File: src/rtl/log_stream_serializer.sv
// rtl/log_stream_serializer.sv - log record FIFO serialized MSB-byte-first to uart, user byte pass-through
// Optional: define LOG_HEADER_EN to prefix each record with the HEADER sync byte.
module log_stream_serializer #(
    parameter int         WORD_BYTES = 4,
    parameter int         DEPTH      = 16,
    parameter int         DROP_WIDTH = 16,
    parameter logic [7:0] HEADER     = 8'hA5
) (
    input  logic                    clk,
    input  logic                    reset,
    input  logic                    log_strobe,
    input  logic [WORD_BYTES*8-1:0] log_data,
    output logic                    log_full,
    output logic [DROP_WIDTH-1:0]   drop_count,
    input  logic                    inhibit,
    input  logic [7:0]              user_txd,
    input  logic                    user_txd_strobe,
    output logic                    user_txd_ready,
    output logic [7:0]              uart_txd,
    output logic                    uart_txd_strobe,
    input  logic                    uart_txd_ready
);

`ifdef LOG_HEADER_EN
    localparam int SR_BYTES = WORD_BYTES + 1;
`else
    localparam int SR_BYTES = WORD_BYTES;
`endif
    localparam int               SR_W     = SR_BYTES * 8;
    localparam int               PW       = $clog2(DEPTH);
    localparam int               CW       = PW + 1;
    localparam logic [CW-1:0]    DEPTH_C  = CW'(DEPTH);
    localparam logic [3:0]       LOAD_CNT = 4'(SR_BYTES);

    typedef enum logic {
        IDLE,
        SEND
    } state_t;

    state_t state;
    state_t state_next;

    logic [WORD_BYTES*8-1:0] mem [DEPTH];
    logic [PW-1:0]           wr_ptr;
    logic [PW-1:0]           rd_ptr;
    logic [CW-1:0]           count;
    logic [CW-1:0]           count_next;
    logic [SR_W-1:0]         sr;
    logic [SR_W-1:0]         sr_load;
    logic [3:0]              byte_cnt;
    logic                    wr_en;
    logic                    pop;
    logic                    send_byte;
    logic                    user_take;
    logic                    fifo_empty;

    assign fifo_empty = (count == '0);
    // Admission uses the current count only; a same-cycle pop never frees a slot.
    assign wr_en      = log_strobe && (count != DEPTH_C);
    assign count_next = count + CW'(wr_en) - CW'(pop);

`ifdef LOG_HEADER_EN
    assign sr_load = {HEADER, mem[rd_ptr]};
`else
    logic unused_header;
    assign unused_header = ^HEADER;
    assign sr_load       = mem[rd_ptr];
`endif

    assign user_txd_ready = !reset && uart_txd_ready && (state == IDLE) && fifo_empty
                            && !inhibit && !uart_txd_strobe;

    always_ff @(posedge clk) begin
        if (reset) begin
            state <= IDLE;
        end else begin
            state <= state_next;
        end
    end

    // Records are only popped once the uart can take bytes, so a stalled
    // uart leaves the full DEPTH available for queued records.
    always_comb begin
        state_next = state;
        pop        = 1'b0;
        send_byte  = 1'b0;
        user_take  = 1'b0;
        case (state)
            IDLE: begin
                if (!fifo_empty && uart_txd_ready) begin
                    pop        = 1'b1;
                    state_next = SEND;
                end else if (user_txd_strobe && user_txd_ready) begin
                    user_take = 1'b1;
                end
            end
            SEND: begin
                if (uart_txd_ready && !uart_txd_strobe) begin
                    send_byte = 1'b1;
                    if (byte_cnt == 4'd1) begin
                        state_next = IDLE;
                    end
                end
            end
            default: state_next = IDLE;
        endcase
    end

    always_ff @(posedge clk) begin
        if (wr_en) begin
            mem[wr_ptr] <= log_data;
        end
    end

    always_ff @(posedge clk) begin
        if (reset) begin
            wr_ptr          <= '0;
            rd_ptr          <= '0;
            count           <= '0;
            log_full        <= 1'b0;
            drop_count      <= '0;
            sr              <= '0;
            byte_cnt        <= '0;
            uart_txd        <= 8'h00;
            uart_txd_strobe <= 1'b0;
        end else begin
            count    <= count_next;
            log_full <= (count_next == DEPTH_C);
            if (wr_en) begin
                wr_ptr <= wr_ptr + 1'b1;
            end
            if (log_strobe && !wr_en && (drop_count != '1)) begin
                drop_count <= drop_count + DROP_WIDTH'(1);
            end
            uart_txd_strobe <= send_byte || user_take;
            if (pop) begin
                rd_ptr   <= rd_ptr + 1'b1;
                sr       <= sr_load;
                byte_cnt <= LOAD_CNT;
            end else if (send_byte) begin
                uart_txd <= sr[SR_W-1 -: 8];
                sr       <= sr << 8;
                byte_cnt <= byte_cnt - 4'd1;
            end
            if (user_take) begin
                uart_txd <= user_txd;
            end
        end
    end

endmodule

File: config.mk
export PLATFORM = ihp-sg13g2
export DESIGN_NAME = log_stream_serializer
export DESIGN_NICKNAME = d
export VERILOG_FILES = /design/src/rtl/log_stream_serializer.sv
export SDC_FILE = /design/constraint.sdc
export NUM_CORES = 1
export LEC_CHECK = 0
export BUFFER_PORTS_ARGS = -buffer_cell sg13g2_buf_2
export CAP_MARGIN = 40
export CORE_MARGIN = 24
export CORE_UTILIZATION = 55
export DETAILED_ROUTE_END_ITERATION = 12
export GPL_TIMING_DRIVEN = 0
export PLACE_DENSITY = 0.76
export SLEW_MARGIN = 25
export SYNTH_ARGS = -nofsm -noshare
export SYNTH_HDL_FRONTEND = slang
export SYNTH_SLANG_ARGS = --single-unit
File: constraint.sdc
create_clock -name clk -period 2.6 [get_ports clk]
set_input_delay 0.13 -clock clk [delete_from_list [all_inputs] [get_ports clk]]
set_output_delay 0.13 -clock clk [all_outputs]
set_load 0.02 [all_outputs]
# == Yosys cells after proc, flatten, opt, wreduce, memory -nomap -nowiden ==
# Memories as Yosys holds them, arrays and structs flattened. A register that Yosys moved wholly into a read port is not among the register bits.
# Cells that the tools add are included.
# op_classes
add_sub_neg,6
eq_ne,5
muxes,21
n_bitwise,1
n_reduce_logical,22
# op_table
cell,count
32-bit 2-to-1 mux,2
8-bit 2-to-1 mux,3
16-bit by 1-bit adder with 16-bit output (second input constant),1
16-bit inequality test (second input constant),1
1-bit logical AND,11
1-bit 2-to-1 mux,11
4-bit by 1-bit adder with 4-bit output (second input constant),2
4-bit 2-to-1 mux,2
3-bit 2-to-1 mux,2
5-bit by 1-bit adder with 5-bit output,1
5-bit == test (second input constant),1
1-bit zero test,5
5-bit zero test,1
5-bit inequality test (second input constant),1
5-bit by 1-bit subtractor with 5-bit output,1
4-bit by 1-bit == test with 1-bit output (second input constant),1
2-bit nonzero test,2
4-bit by 1-bit subtractor with 4-bit output (second input constant),1
2-bit by 1-bit inequality test with 1-bit output (second input constant),1
1-bit case mux with 2 select lines,1
2-bit AND reduction,1
2-bit OR reduction,1
1-bit logical OR,1
1-bit NOT,1
# totals
regBits,76
mem_bits_rw,512
wordCells,67
mem_count,1
# mem_list
name,words,width,rd,rd_clocked_by_memory_dff,wr,line,text
mem,16,32,1,1,1,43,logic [WORD_BYTES*8-1:0] mem [DEPTH];

# == Logic depth before layout (Yosys ltp) ==
# Gate-level depths: netlist (run 1).
# depth
word_depth,12
depth_mapped,10

# == Worst setup path after synthesis (run 1) ==
# Ideal clock, no wire load.
# synth_timing
path_type,register to register
from,register count[2]
to,memory mem[6][26] in the netlist's numbering
setup_time_ns,0.122
t_arrival_ns,1.232
setup_slack_ns,1.246
stages_incl_launch_ff,11
path_buffers,5
path_cell_list,dfrbpq_1 -> buf_16 -> or4_1 -> buf_2 -> o21ai_1 -> buf_4 -> nor3_2 -> nand3_1 -> buf_4 -> buf_4 -> mux2_1
# synth_via
elab_chain_cells,4
# synth_rtl
item,line,text
from (decl),46,logic [CW-1:0] count;
from (signal assigned),127,count <= count_next;
5-bit inequality test,59,assign wr_en = log_strobe && (count != DEPTH_C);
1-bit logical AND,59,
1-bit 2-to-1 mux,110,if (wr_en) begin
1-bit 2-to-1 mux (not written as such),111,mem[wr_ptr] <= log_data;
to (decl),43,
# No other way between the ends.

==> out/results.tsv, run 1 <==
metric	value	unit
drt first pass iters	4	
Worst Path Arrival	2.43	ns
Multi-input gate area	0.0188	mm²
grt ovf	0	
count leader, synth	dfrbpq_1	
total track usage	10.7	%
Core Region	0.0902	mm²
Slew Limit Fails	0	
dominant cells by area after synthesis	dfrbpq_1 (58%), mux2_1 (20%), mux4_1 (12%)	
CP Cell Sequence	buf_2 > buf_4 > buf_1 > buf_2 > buf_1 > mux4_1 > a21oi_1 > o21ai_1	
Synth top cells by count	dfrbpq_1 (592), mux2_1 (555), mux4_1 (152)	
RSZ-0062 raised after global routing	no	
chip width	350	µm
input/output buffers	39	
crit path capture type	register	
Clock Skews	0.00689	ns
1st-iter DRT viols	777	
gpl congestion	0.497	
R2R depth	8	
number of global-route vias before repair	18004	
Final setup viols	0	
dpl hpwl	76500	µm
Sequential Area	0.0290	mm²
Leak Pwr	2320	nW
crit-path max FO	8	
CP max stage cell	buf_1	
CTS Root Cell	buf_16	
P per Cell Area	440	mW/mm²
Mapped Cells	1841	
fmax	0.447	GHz
commonest register cell after synthesis	dfrbpq_1	
mux contribution to synthesized area	31.6	%
synthesized flop and latch total	592	
Worst-Skew Late Latency	0.33	ns
Residual DRC	0	
Fillers	3783	
Die Y	350	µm
unique cell type count in the Yosys netlist	35	
Starting Density	55.6	%
outcome	finished with violations	
Syn Area/Cell	27.2	µm²
largest net degree at the start of global routing	17	
area leader, netlist	dfrbpq_1	
final wirelength	101000	µm
Synth top area share	57.8	%
TritonCTS Buffers	91	
Setup WS pre-CTS	0.372	ns
critical path class	reg2reg	
Setup WS post-layout	0.363	ns
Clock H-tree levels	4	
internal reg-to-reg setup slack	0.36	ns
Via Count	16598	
# IOs	73	
Max VDD drop	5480	µV
largest family of logic cells by synthesized area	multiplexers	
clock slew seen by the registers of the worst setup and hold paths	0.03	ns
first-pass GRT wire length	148000	µm
reg2reg end	sr[4]$_SDFFE_PP0P_	
maxcap violations	0	
startpoint types	register	
CTS tree	done	
Synth Cell Area	0.0502	mm²
CTS Sinks	592	
Fin Setup TNS	0	ns
initial antenna violation count	0	
Least-Margin Pin Slew	0.609	ns
minimum clock period	2.24	ns
per-cell routed wire length	37.1	µm
Via-to-Cell Ratio	6.12	
total count of hold-check failures in the final report	0	
post-route ant nets	0	
ANT cells	0	
CP required	2.79	ns
Clock Tree Buf Depth	3	
slew margin rel.	75.7	%
post-synthesis compound-gate area fraction	1.51	%
Nets	2756	
# rows	79	
pins over their fanout limit	1	
synth warn	1	
Area Growth Syn to Fin	20.3	%
Final Cycle Share	86.0	%
crit path capture	sr[4]$_SDFFE_PP0P_	
XOR/XNOR Fraction of Synth Area	0.666	%
failing checks	max-fanout violations	
die area	0.123	mm²
n_taps	0	
Critical Path Max Stage Delay	0.47	ns
share of cells above drive strength 1	8.81	%
worst hold-check path type	in2reg	
simple-gate share of the synthesized area	3.67	%
Seq/Total Area, Yosys	57.8	%
Post-CTS Setup Bufs	0	
## logic make-up (layout without fill, tap and decap cells)
kind of cell | Yosys count | count (layout)
muxes | 707 | 707
DFF | 592 | 592
buffers and inverters | 229 | 511
and+or+nand+nor | 210 | 210
AOI/OAI and AO/OA | 79 | 79
xor gates and xnor gates | 23 | 23
other | 1 | 592
## layer usage
| metal | vias to the layer above | global-route usage, % | part of all wire (%) | routed length (µm) |
|---|---|---|---|---|
| Metal2 | 7822 | 25.9 | 53 | 53600 |
| Metal1 | 8478 | - | - | - |
| Metal4 | 2 | 0.339 | 2.3 | 2280 |
| Metal5 | - | 0 | 0.0030 | 3 |
| Metal3 | 296 | 17.3 | 45 | 44800 |
## flip-flops by register name, indices dropped and copies added (netlist names), named ones only
register / count
byte_cnt: 4
count: 5
drop_count: 16
log_full: 1
mem: 512
rd_ptr: 4
sr: 32
state: 1
uart_txd: 8
uart_txd_strobe: 1
wr_ptr: 4
## power by group
group,internal [mW],switching (mW)
clock,5.41,2.71
combinational,2.51,1.71
sequential,13.8,0.387
total,21.7,4.81
## per-stage QoR
| stage | instance area, µm² | hold WS (ns) | power, mW | util, % | cells |
|---|---|---|---|---|---|
| 6_report | 60300 | 0.0804 | 26.5 | 66.9 | 2714 |
| 5_1_grt | 60300 | 0.0294 | 27.2 | 66.9 | 2714 |
| 4_1_cts | 60300 | 0.0210 | 26.5 | 66.9 | 2714 |
| 3_5_place_dp | 55800 | 0.308 | 18.4 | 61.9 | 2609 |
| 3_3_place_gp | 54800 | 0.303 | 18.2 | 60.8 | 2471 |
| 2_1_floorplan | 54500 | 0.253 | 17.4 | - | 2432 |
## layout by cell type (no fill, tap or decap), types with 3 or more instances in the layout
cell             n
a22oi_1         11
nand3_1         10
nor2_1          45
nor4_1           7
o21ai_1         15
buf_4           47
mux2_1         555
a21oi_1         48
nand4_1          8
buf_2           75
tiehi          592
nor2b_1         24
nand2b_1         7
buf_8            7
mux4_1         152
buf_16         102
dlygate4sd3_1    8
or3_1            3
dfrbpq_1       592
buf_1          263
and3_1           3
nor3_1          21
xor2_1           8
xnor2_1         15
inv_1            9
nor3_2           5
and4_1           4
nand2_1         65
## worst min path at each step
| stage | startpoint | end | slack [ns] | depth (start not counted) |
|---|---|---|---|---|
| floorplan | user_txd[0] | uart_txd[0]$_SDFFE_PP0P_ | 0.25 | 2 |
| global placement | drop_count[14]$_SDFFE_PP0P_ | drop_count[14]$_SDFFE_PP0P_ | 0.30 | 2 |
| detailed placement | drop_count[8]$_SDFFE_PP0P_ | drop_count[8]$_SDFFE_PP0P_ | 0.31 | 2 |
| CTS | log_data[15] | mem[12][15]$_DFFE_PP_ | 0.02 | 2 |
| global route | log_data[7] | mem[9][7]$_DFFE_PP_ | 0.03 | 2 |
| finish | log_data[23] | mem[12][23]$_DFFE_PP_ | 0.08 | 2 |
## what timing repair did
action,CTS,global route
hold buffers,8,0
resized for setup,0,0
endpoints found under the setup margin,0,0
endpoints found under the hold margin,8,0
## worst max-delay path: cells and delay by family, from the launching register on
kind	cells	cell delay (ns)
multiplexers	1	0.35
AO/OA/AOI/OAI	2	0.23
flip-flops	1	0.17
buffers and inverters	5	1.35
## cell type report
class / count / share of cell area, %
clock buffer: 97 / 7.29
tie: 592 / 7.12
buffer: 220 / 3.82
sequential: 592 / 48.1
timing repair buffer: 185 / 2.46
inverter: 9 / 0.0812
multi-input combinational: 1019 / 31.2
Note: power is estimated with default switching activity, not from simulation.
==> inputs of run 2 (changes only) <==
==> constraint.sdc (replaced) <==
create_clock -name clk -period 2.34 [get_ports clk]
set_input_delay 0.117 -clock clk [delete_from_list [all_inputs] [get_ports clk]]
set_output_delay 0.117 -clock clk [all_outputs]
set_load 0.02 [all_outputs]
==> run 2 against run 1 <==
  * The run still ends with max-fanout violations unresolved
  * Worst hold slack worse by 0.013 ns
  * Via count about the same
  * Sequential power up 11%
==> out/results.tsv, run 2 (synthesized netlist as in run 1, its figures left out) <==
metric	value	unit	change
Hold Crit Endpoint	mem[12][23]$_DFFE_PP_		
number of global-route vias before repair	18004		unchanged
input/output buffers	39		unchanged
Max VDD drop	6100	µV	+11%
n_taps	0		unchanged
# rows	79		unchanged
Slew Limit Fails	0		unchanged
Top reg by flops	mem		
CTS tree	done		
dpl hpwl	76500	µm	unchanged
Multi-input gate area	0.0188	mm²	unchanged
Via Count	16586		-0.072%
Starting Density	55.6	%	unchanged
initial antenna violation count	0		unchanged
Top Registers	mem x512, sr x32, drop_count x16		
Area Growth Syn to Fin	20.3	%	about the same
maxcap violations	0		unchanged
max reg flops	512		unchanged
CTS Sinks	592		unchanged
P per Cell Area	489	mW/mm²	+11%
Worst-Skew Late Latency	0.33	ns	about the same
per-cell routed wire length	37.1	µm	about the same
Final setup viols	0		unchanged
internal reg-to-reg setup slack	0.13	ns	-0.23 ns
Clock Tree Buf Depth	3		unchanged
Fin Setup TNS	0	ns	unchanged
minimum clock period	2.21	ns	-0.0300 ns
slew margin rel.	76.0	%	+0.33 points
TritonCTS Buffers	91		unchanged
wire length on Metal2	53600	µm	about the same
Final Cell Area	0.0603	mm²	about the same
final wirelength	101000	µm	about the same
Worst Path Arrival	2.41	ns	-0.02 ns
CTS Root Cell	buf_16		
Die Y	350	µm	unchanged
gpl congestion	0.497		unchanged
RSZ-0062 raised after global routing	no		
crit-path max FO	8		unchanged
reg2reg end	sr[28]$_SDFFE_PP0P_		
Residual DRC	0		unchanged
Fillers	3784		+0.026%
Via-to-Cell Ratio	6.11		about the same
Sequential Area	0.0290	mm²	unchanged
Metal3 WL	44800	µm	-0.19%
Hold Startpoint	log_data[23]		
Final Cycle Share	94.3	%	+8.3 points
1st-iter DRT viols	761		-2.1%
chip width	350	µm	unchanged
post-route ant nets	0		unchanged
worst hold-check path type	in2reg		
R2R depth	9		+1
fmax	0.453	GHz	+1.4%
grt ovf	0		unchanged
clock slew seen by the registers of the worst setup and hold paths	0.03	ns	about the same
first-pass GRT wire length	148000	µm	unchanged
Clock H-tree levels	4		unchanged
largest net degree at the start of global routing	17		unchanged
total power	29.5	mW	+11%
drt first pass iters	5		+1
Post-CTS Setup Bufs	0		unchanged
Worst Hold Margin	0.0674	ns	-0.0130 ns
Least-Margin Pin Slew	0.601	ns	-0.00837 ns
crit path capture type	register		
pins over their fanout limit	1		unchanged
ANT cells	0		unchanged
WHS Path Cells	2		unchanged
Metal4 wire length	2330	µm	+2.1%
# IOs	73		unchanged
Clock Skews	0.00806	ns	+0.00117 ns
die area	0.123	mm²	unchanged
Core Region	0.0902	mm²	unchanged
total count of hold-check failures in the final report	0		unchanged
critical path class	reg2reg		
placed cell area	0.0558	mm²	unchanged
failing checks	max-fanout violations		
Leak Pwr	2320	nW	about the same
startpoint types	register		
total track usage	10.7	%	unchanged
commonest cells after routing, fill and taps aside	dfrbpq_1 (592), tiehi (592), mux2_1 (555)		
outcome	finished with violations		
Nets	2756		unchanged
CP required	2.54	ns	-0.25 ns
share of cells above drive strength 1	8.84	%	+0.037 points
-- run 2: changes by cell type in the layout (fill, tap and decap cells not counted) --
cell | previous run | this run
buf_2 | 75 | 76
buf_1 | 263 | 262
-- run 2: power by group --
| part | internal, mW | total [mW] | switching, mW |
|---|---|---|---|
| sequential | 15.3 | 15.8 | 0.433 |
| clock | 6.02 | 9.04 | 3.02 |
| combinational | 2.79 | 4.69 | 1.90 |
-- run 2: worst max-delay path by stage --
stage	end	depth (start not counted)
after global routing	sr[28]$_SDFFE_PP0P_	9
final	sr[28]$_SDFFE_PP0P_	9
after floorplan	mem[6][26]$_DFFE_PP_	10
after global placement	sr[15]$_SDFFE_PP0P_	6
after detailed placement	mem[1][4]$_DFFE_PP_	12
after CTS	mem[1][28]$_DFFE_PP_	12
-- run 2: per-stage QoR --
stage	std cells	worst slack, ns	utilization [%]
after floorplan	2432	0.986	-
after global placement	2471	0.606	60.8
after detailed placement	2609	0.112	61.9
after CTS	2714	0.0921	66.9
after global routing	2714	0.0150	66.9
final	2714	0.133	66.9
-- run 2: what timing repair did --
item	in CTS	in global routing
resized for setup	0	1
setup endpoints to repair	0	5
hold endpoints to repair	8	0
hold buffers	8	0
-- run 2: critical path, stage by stage, from the launching register on --
cell and delay [ns]:
dfrbpq_1 0.17, buf_2 0.10, buf_4 0.12, buf_1 0.40, buf_2 0.25, buf_1 0.45
mux4_1 0.25, mux4_1 0.21, nand2_1 0.05, a21oi_1 0.06
-- run 2: cell type report --
| class | instances | area share, % |
|---|---|---|
| buffer | 220 | 3.82 |
| clock buffer | 97 | 7.29 |
| timing repair buffer | 185 | 2.47 |
| multi-input combinational | 1019 | 31.2 |
| tie | 592 | 7.12 |
| sequential | 592 | 48.1 |
| inverter | 9 | 0.0812 |
-- run 2: per-layer routing --
layer   up-vias  global-route usage (%)  share of wire, %
Metal4        2                   0.339               2.3
Metal5        -                       0             0.015
Metal3      290                    17.3                44
Metal1     8485                       -                 -
Metal2     7809                    25.9                53
==> inputs of run 3 (changes only) <==
--- a/config.mk
+++ b/config.mk
@@ -8,10 +8,10 @@
 export BUFFER_PORTS_ARGS = -buffer_cell sg13g2_buf_2
 export CAP_MARGIN = 40
 export CORE_MARGIN = 24
-export CORE_UTILIZATION = 55
+export CORE_UTILIZATION = 33
 export DETAILED_ROUTE_END_ITERATION = 12
 export GPL_TIMING_DRIVEN = 0
-export PLACE_DENSITY = 0.76
+export PLACE_DENSITY = 0.5
 export SLEW_MARGIN = 25
 export SYNTH_ARGS = -nofsm -noshare
 export SYNTH_HDL_FRONTEND = slang
==> run 3 against run 2 <==
  * The run still ends with max-fanout violations unresolved
  * Power rose by 0.60%
  * Critical endpoint is now mem[14][8]$_DFFE_PP_
  * Maximum frequency rose by 2.6%
  * Register-to-register slack improved by 0.05 ns
  * Clock skew rose by 0.0027 ns
  * Worst setup slack improved by 0.055 ns
  * Combinational power barely moved
  * Critical path depth rose by 3
  * Clock power rose by 2%
  * Die area rose by 57%
  * Critical path type unchanged
  * Utilization fell by 27 points
  * Final area rose by 0.55%
==> out/results.tsv, run 3 (synthesized netlist as in run 1, its figures left out) <==
metric	value	unit	change
total count of hold-check failures in the final report	0		unchanged
Least-Margin Pin Slew	0.648	ns	+0.0470 ns
Nets	2773		+0.62%
# IOs	73		unchanged
total track usage	7.64	%	-3.0 points
internal reg-to-reg setup slack	0.19	ns	+0.05 ns
Clock Tree Buf Depth	3		unchanged
Worst-Skew Late Latency	0.35	ns	+0.02 ns
maxcap violations	0		unchanged
Residual DRC	0		unchanged
chip width	438	µm	+25%
final std cells w/o fill	2731		+0.63%
Clock Skews	0.0108	ns	+0.00270 ns
Setup WS pre-CTS	-0.0123	ns	-0.125 ns
1st-iter DRT viols	594		-22%
# rows	102		+29%
Top Registers	mem x512, sr x32, drop_count x16		
minimum clock period	2.15	ns	-0.0549 ns
Final Cell Area	0.0607	mm²	+0.55%
CTS Sinks	592		unchanged
number of global-route vias before repair	18049		+0.25%
Slew Limit Fails	0		unchanged
Via Count	16129		-2.8%
Die Y	438	µm	+25%
pins over their fanout limit	1		unchanged
R2R depth	12		+3
Final Cycle Share	92.0	%	-2.3 points
Setup WS post-layout	0.188	ns	+0.0549 ns
Core Region	0.150	mm²	+67%
Leak Pwr	6010	nW	+160%
Metal4 wire length	1130	µm	-52%
placed cell area	0.0558	mm²	about the same
dpl hpwl	85800	µm	+12%
Top reg by flops	mem		
n_taps	0		unchanged
ANT cells	0		unchanged
max reg flops	512		unchanged
TritonCTS Buffers	91		unchanged
outcome	finished with violations		
die area	0.192	mm²	+57%
RSZ-0062 raised after global routing	no		
Fin Setup TNS	0	ns	unchanged
CTS Root Cell	buf_16		
Fillers	8742		+130%
crit-path max FO	8		unchanged
Post-Place Cells	2610		+0.038%
final wirelength	113000	µm	+12%
slew margin rel.	74.2	%	-1.9 points
Clock H-tree levels	4		unchanged
per-cell routed wire length	41.4	µm	+11%
clock slew seen by the registers of the worst setup and hold paths	0.02	ns	about the same
first-pass GRT wire length	159000	µm	+8.1%
post-route ant nets	0		unchanged
startpoint types	register		
Area Growth Syn to Fin	21.0	%	
final core occ	40.4	%	-27 points
Worst Hold Margin	0.0579	ns	-0.00953 ns
share of cells above drive strength 1	9.81	%	+0.97 points
Worst Path Arrival	2.37	ns	-0.04 ns
Max VDD drop	5580	µV	-8.5%
largest net degree at the start of global routing	17		unchanged
drt first pass iters	4		-1
input/output buffers	39		unchanged
Hold Startpoint	log_data[14]		
wire length on Metal2	57600	µm	+7.5%
worst r2r src	count[1]$_SDFF_PP0_		
total power	29.7	mW	+0.60%
gpl congestion	0.464		-6.6%
reg2reg end	mem[14][8]$_DFFE_PP_		
WHS Path Cells	2		unchanged
Starting Density	33.4	%	-22 points
CP required	2.56	ns	+0.02 ns
Hold Crit Endpoint	mem[8][14]$_DFFE_PP_		
fmax	0.465	GHz	+2.6%
grt ovf	0		unchanged
P per Cell Area	489	mW/mm²	about the same
critical path class	reg2reg		
worst hold-check path type	in2reg		
initial antenna violation count	1		+1
Via-to-Cell Ratio	5.91		-3.4%
Metal3 WL	54200	µm	+21%
crit path capture type	register		
Final setup viols	0		unchanged
commonest cells after routing, fill and taps aside	dfrbpq_1 (592), tiehi (592), mux2_1 (555)		
failing checks	max-fanout violations		
CTS tree	done		
==> run 3: repair_timing <==
item,4_1_cts,5_1_grt
hold endpoints to repair,66,0
gates cloned,0,0
hold buffers,24,0
setup endpoints to repair,11,152
gates resized for setup,4,24
setup buffers,0,0
==> run 3: routing by layer <==
| layer | vias to the layer above | share of wire (%) | track usage (%) |
|---|---|---|---|
| Metal5 | - | 0.0044 | 0 |
| Metal4 | 2 | 1.0 | 0.0239 |
| Metal3 | 97 | 48 | 13.4 |
| Metal2 | 7513 | 51 | 17.5 |
| Metal1 | 8517 | - | - |
==> run 3: where the power goes <==
group          total, mW  switching (mW)  internal (mW)
logic               4.72            1.91           2.81
clock network       9.19            3.17           6.02
registers           15.8           0.429           15.3
==> run 3: how the worst max path moves through the flow <==
| stage | slack [ns] | start | to |
|---|---|---|---|
| 2_1_floorplan | 0.99 | count[2]$_SDFF_PP0_ | mem[6][26]$_DFFE_PP_ |
| 3_3_place_gp | 0.51 | register | sr[18]$_SDFFE_PP0P_ |
| 3_5_place_dp | -0.01 | count[1]$_SDFF_PP0_ | mem[3][24]$_DFFE_PP_ |
| 4_1_cts | 0.003 | count[1]$_SDFF_PP0_ | mem[10][24]$_DFFE_PP_ |
| 5_1_grt | 0.002 | count[1]$_SDFF_PP0_ | mem[14][24]$_DFFE_PP_ |
| 6_report | 0.19 | count[1]$_SDFF_PP0_ | mem[14][8]$_DFFE_PP_ |
==> run 3: final cells by class <==
| class | count | area [µm²] | share of cell area, % |
|---|---|---|---|
| timing repair buffer | 202 | 1820 | 3.00 |
| inverter | 9 | 49.0 | 0.0807 |
| clock buffer | 97 | 4400 | 7.25 |
| multi-input combinational | 1019 | 18800 | 31.0 |
| sequential | 592 | 29000 | 47.8 |
| tie | 592 | 4300 | 7.08 |
| buffer | 220 | 2310 | 3.80 |
==> run 3: worst max-delay path, stage by stage (launching register included) <==
cell and delay, ns:
dfrbpq_1 0.21, buf_16 0.09, buf_1 0.15, or4_1 0.13, buf_2 0.08, o21ai_1 0.11
buf_4 0.13, nor3_2 0.13, nor2b_1 0.14, buf_4 0.15, buf_8 0.11, buf_1 0.33
mux2_1 0.24
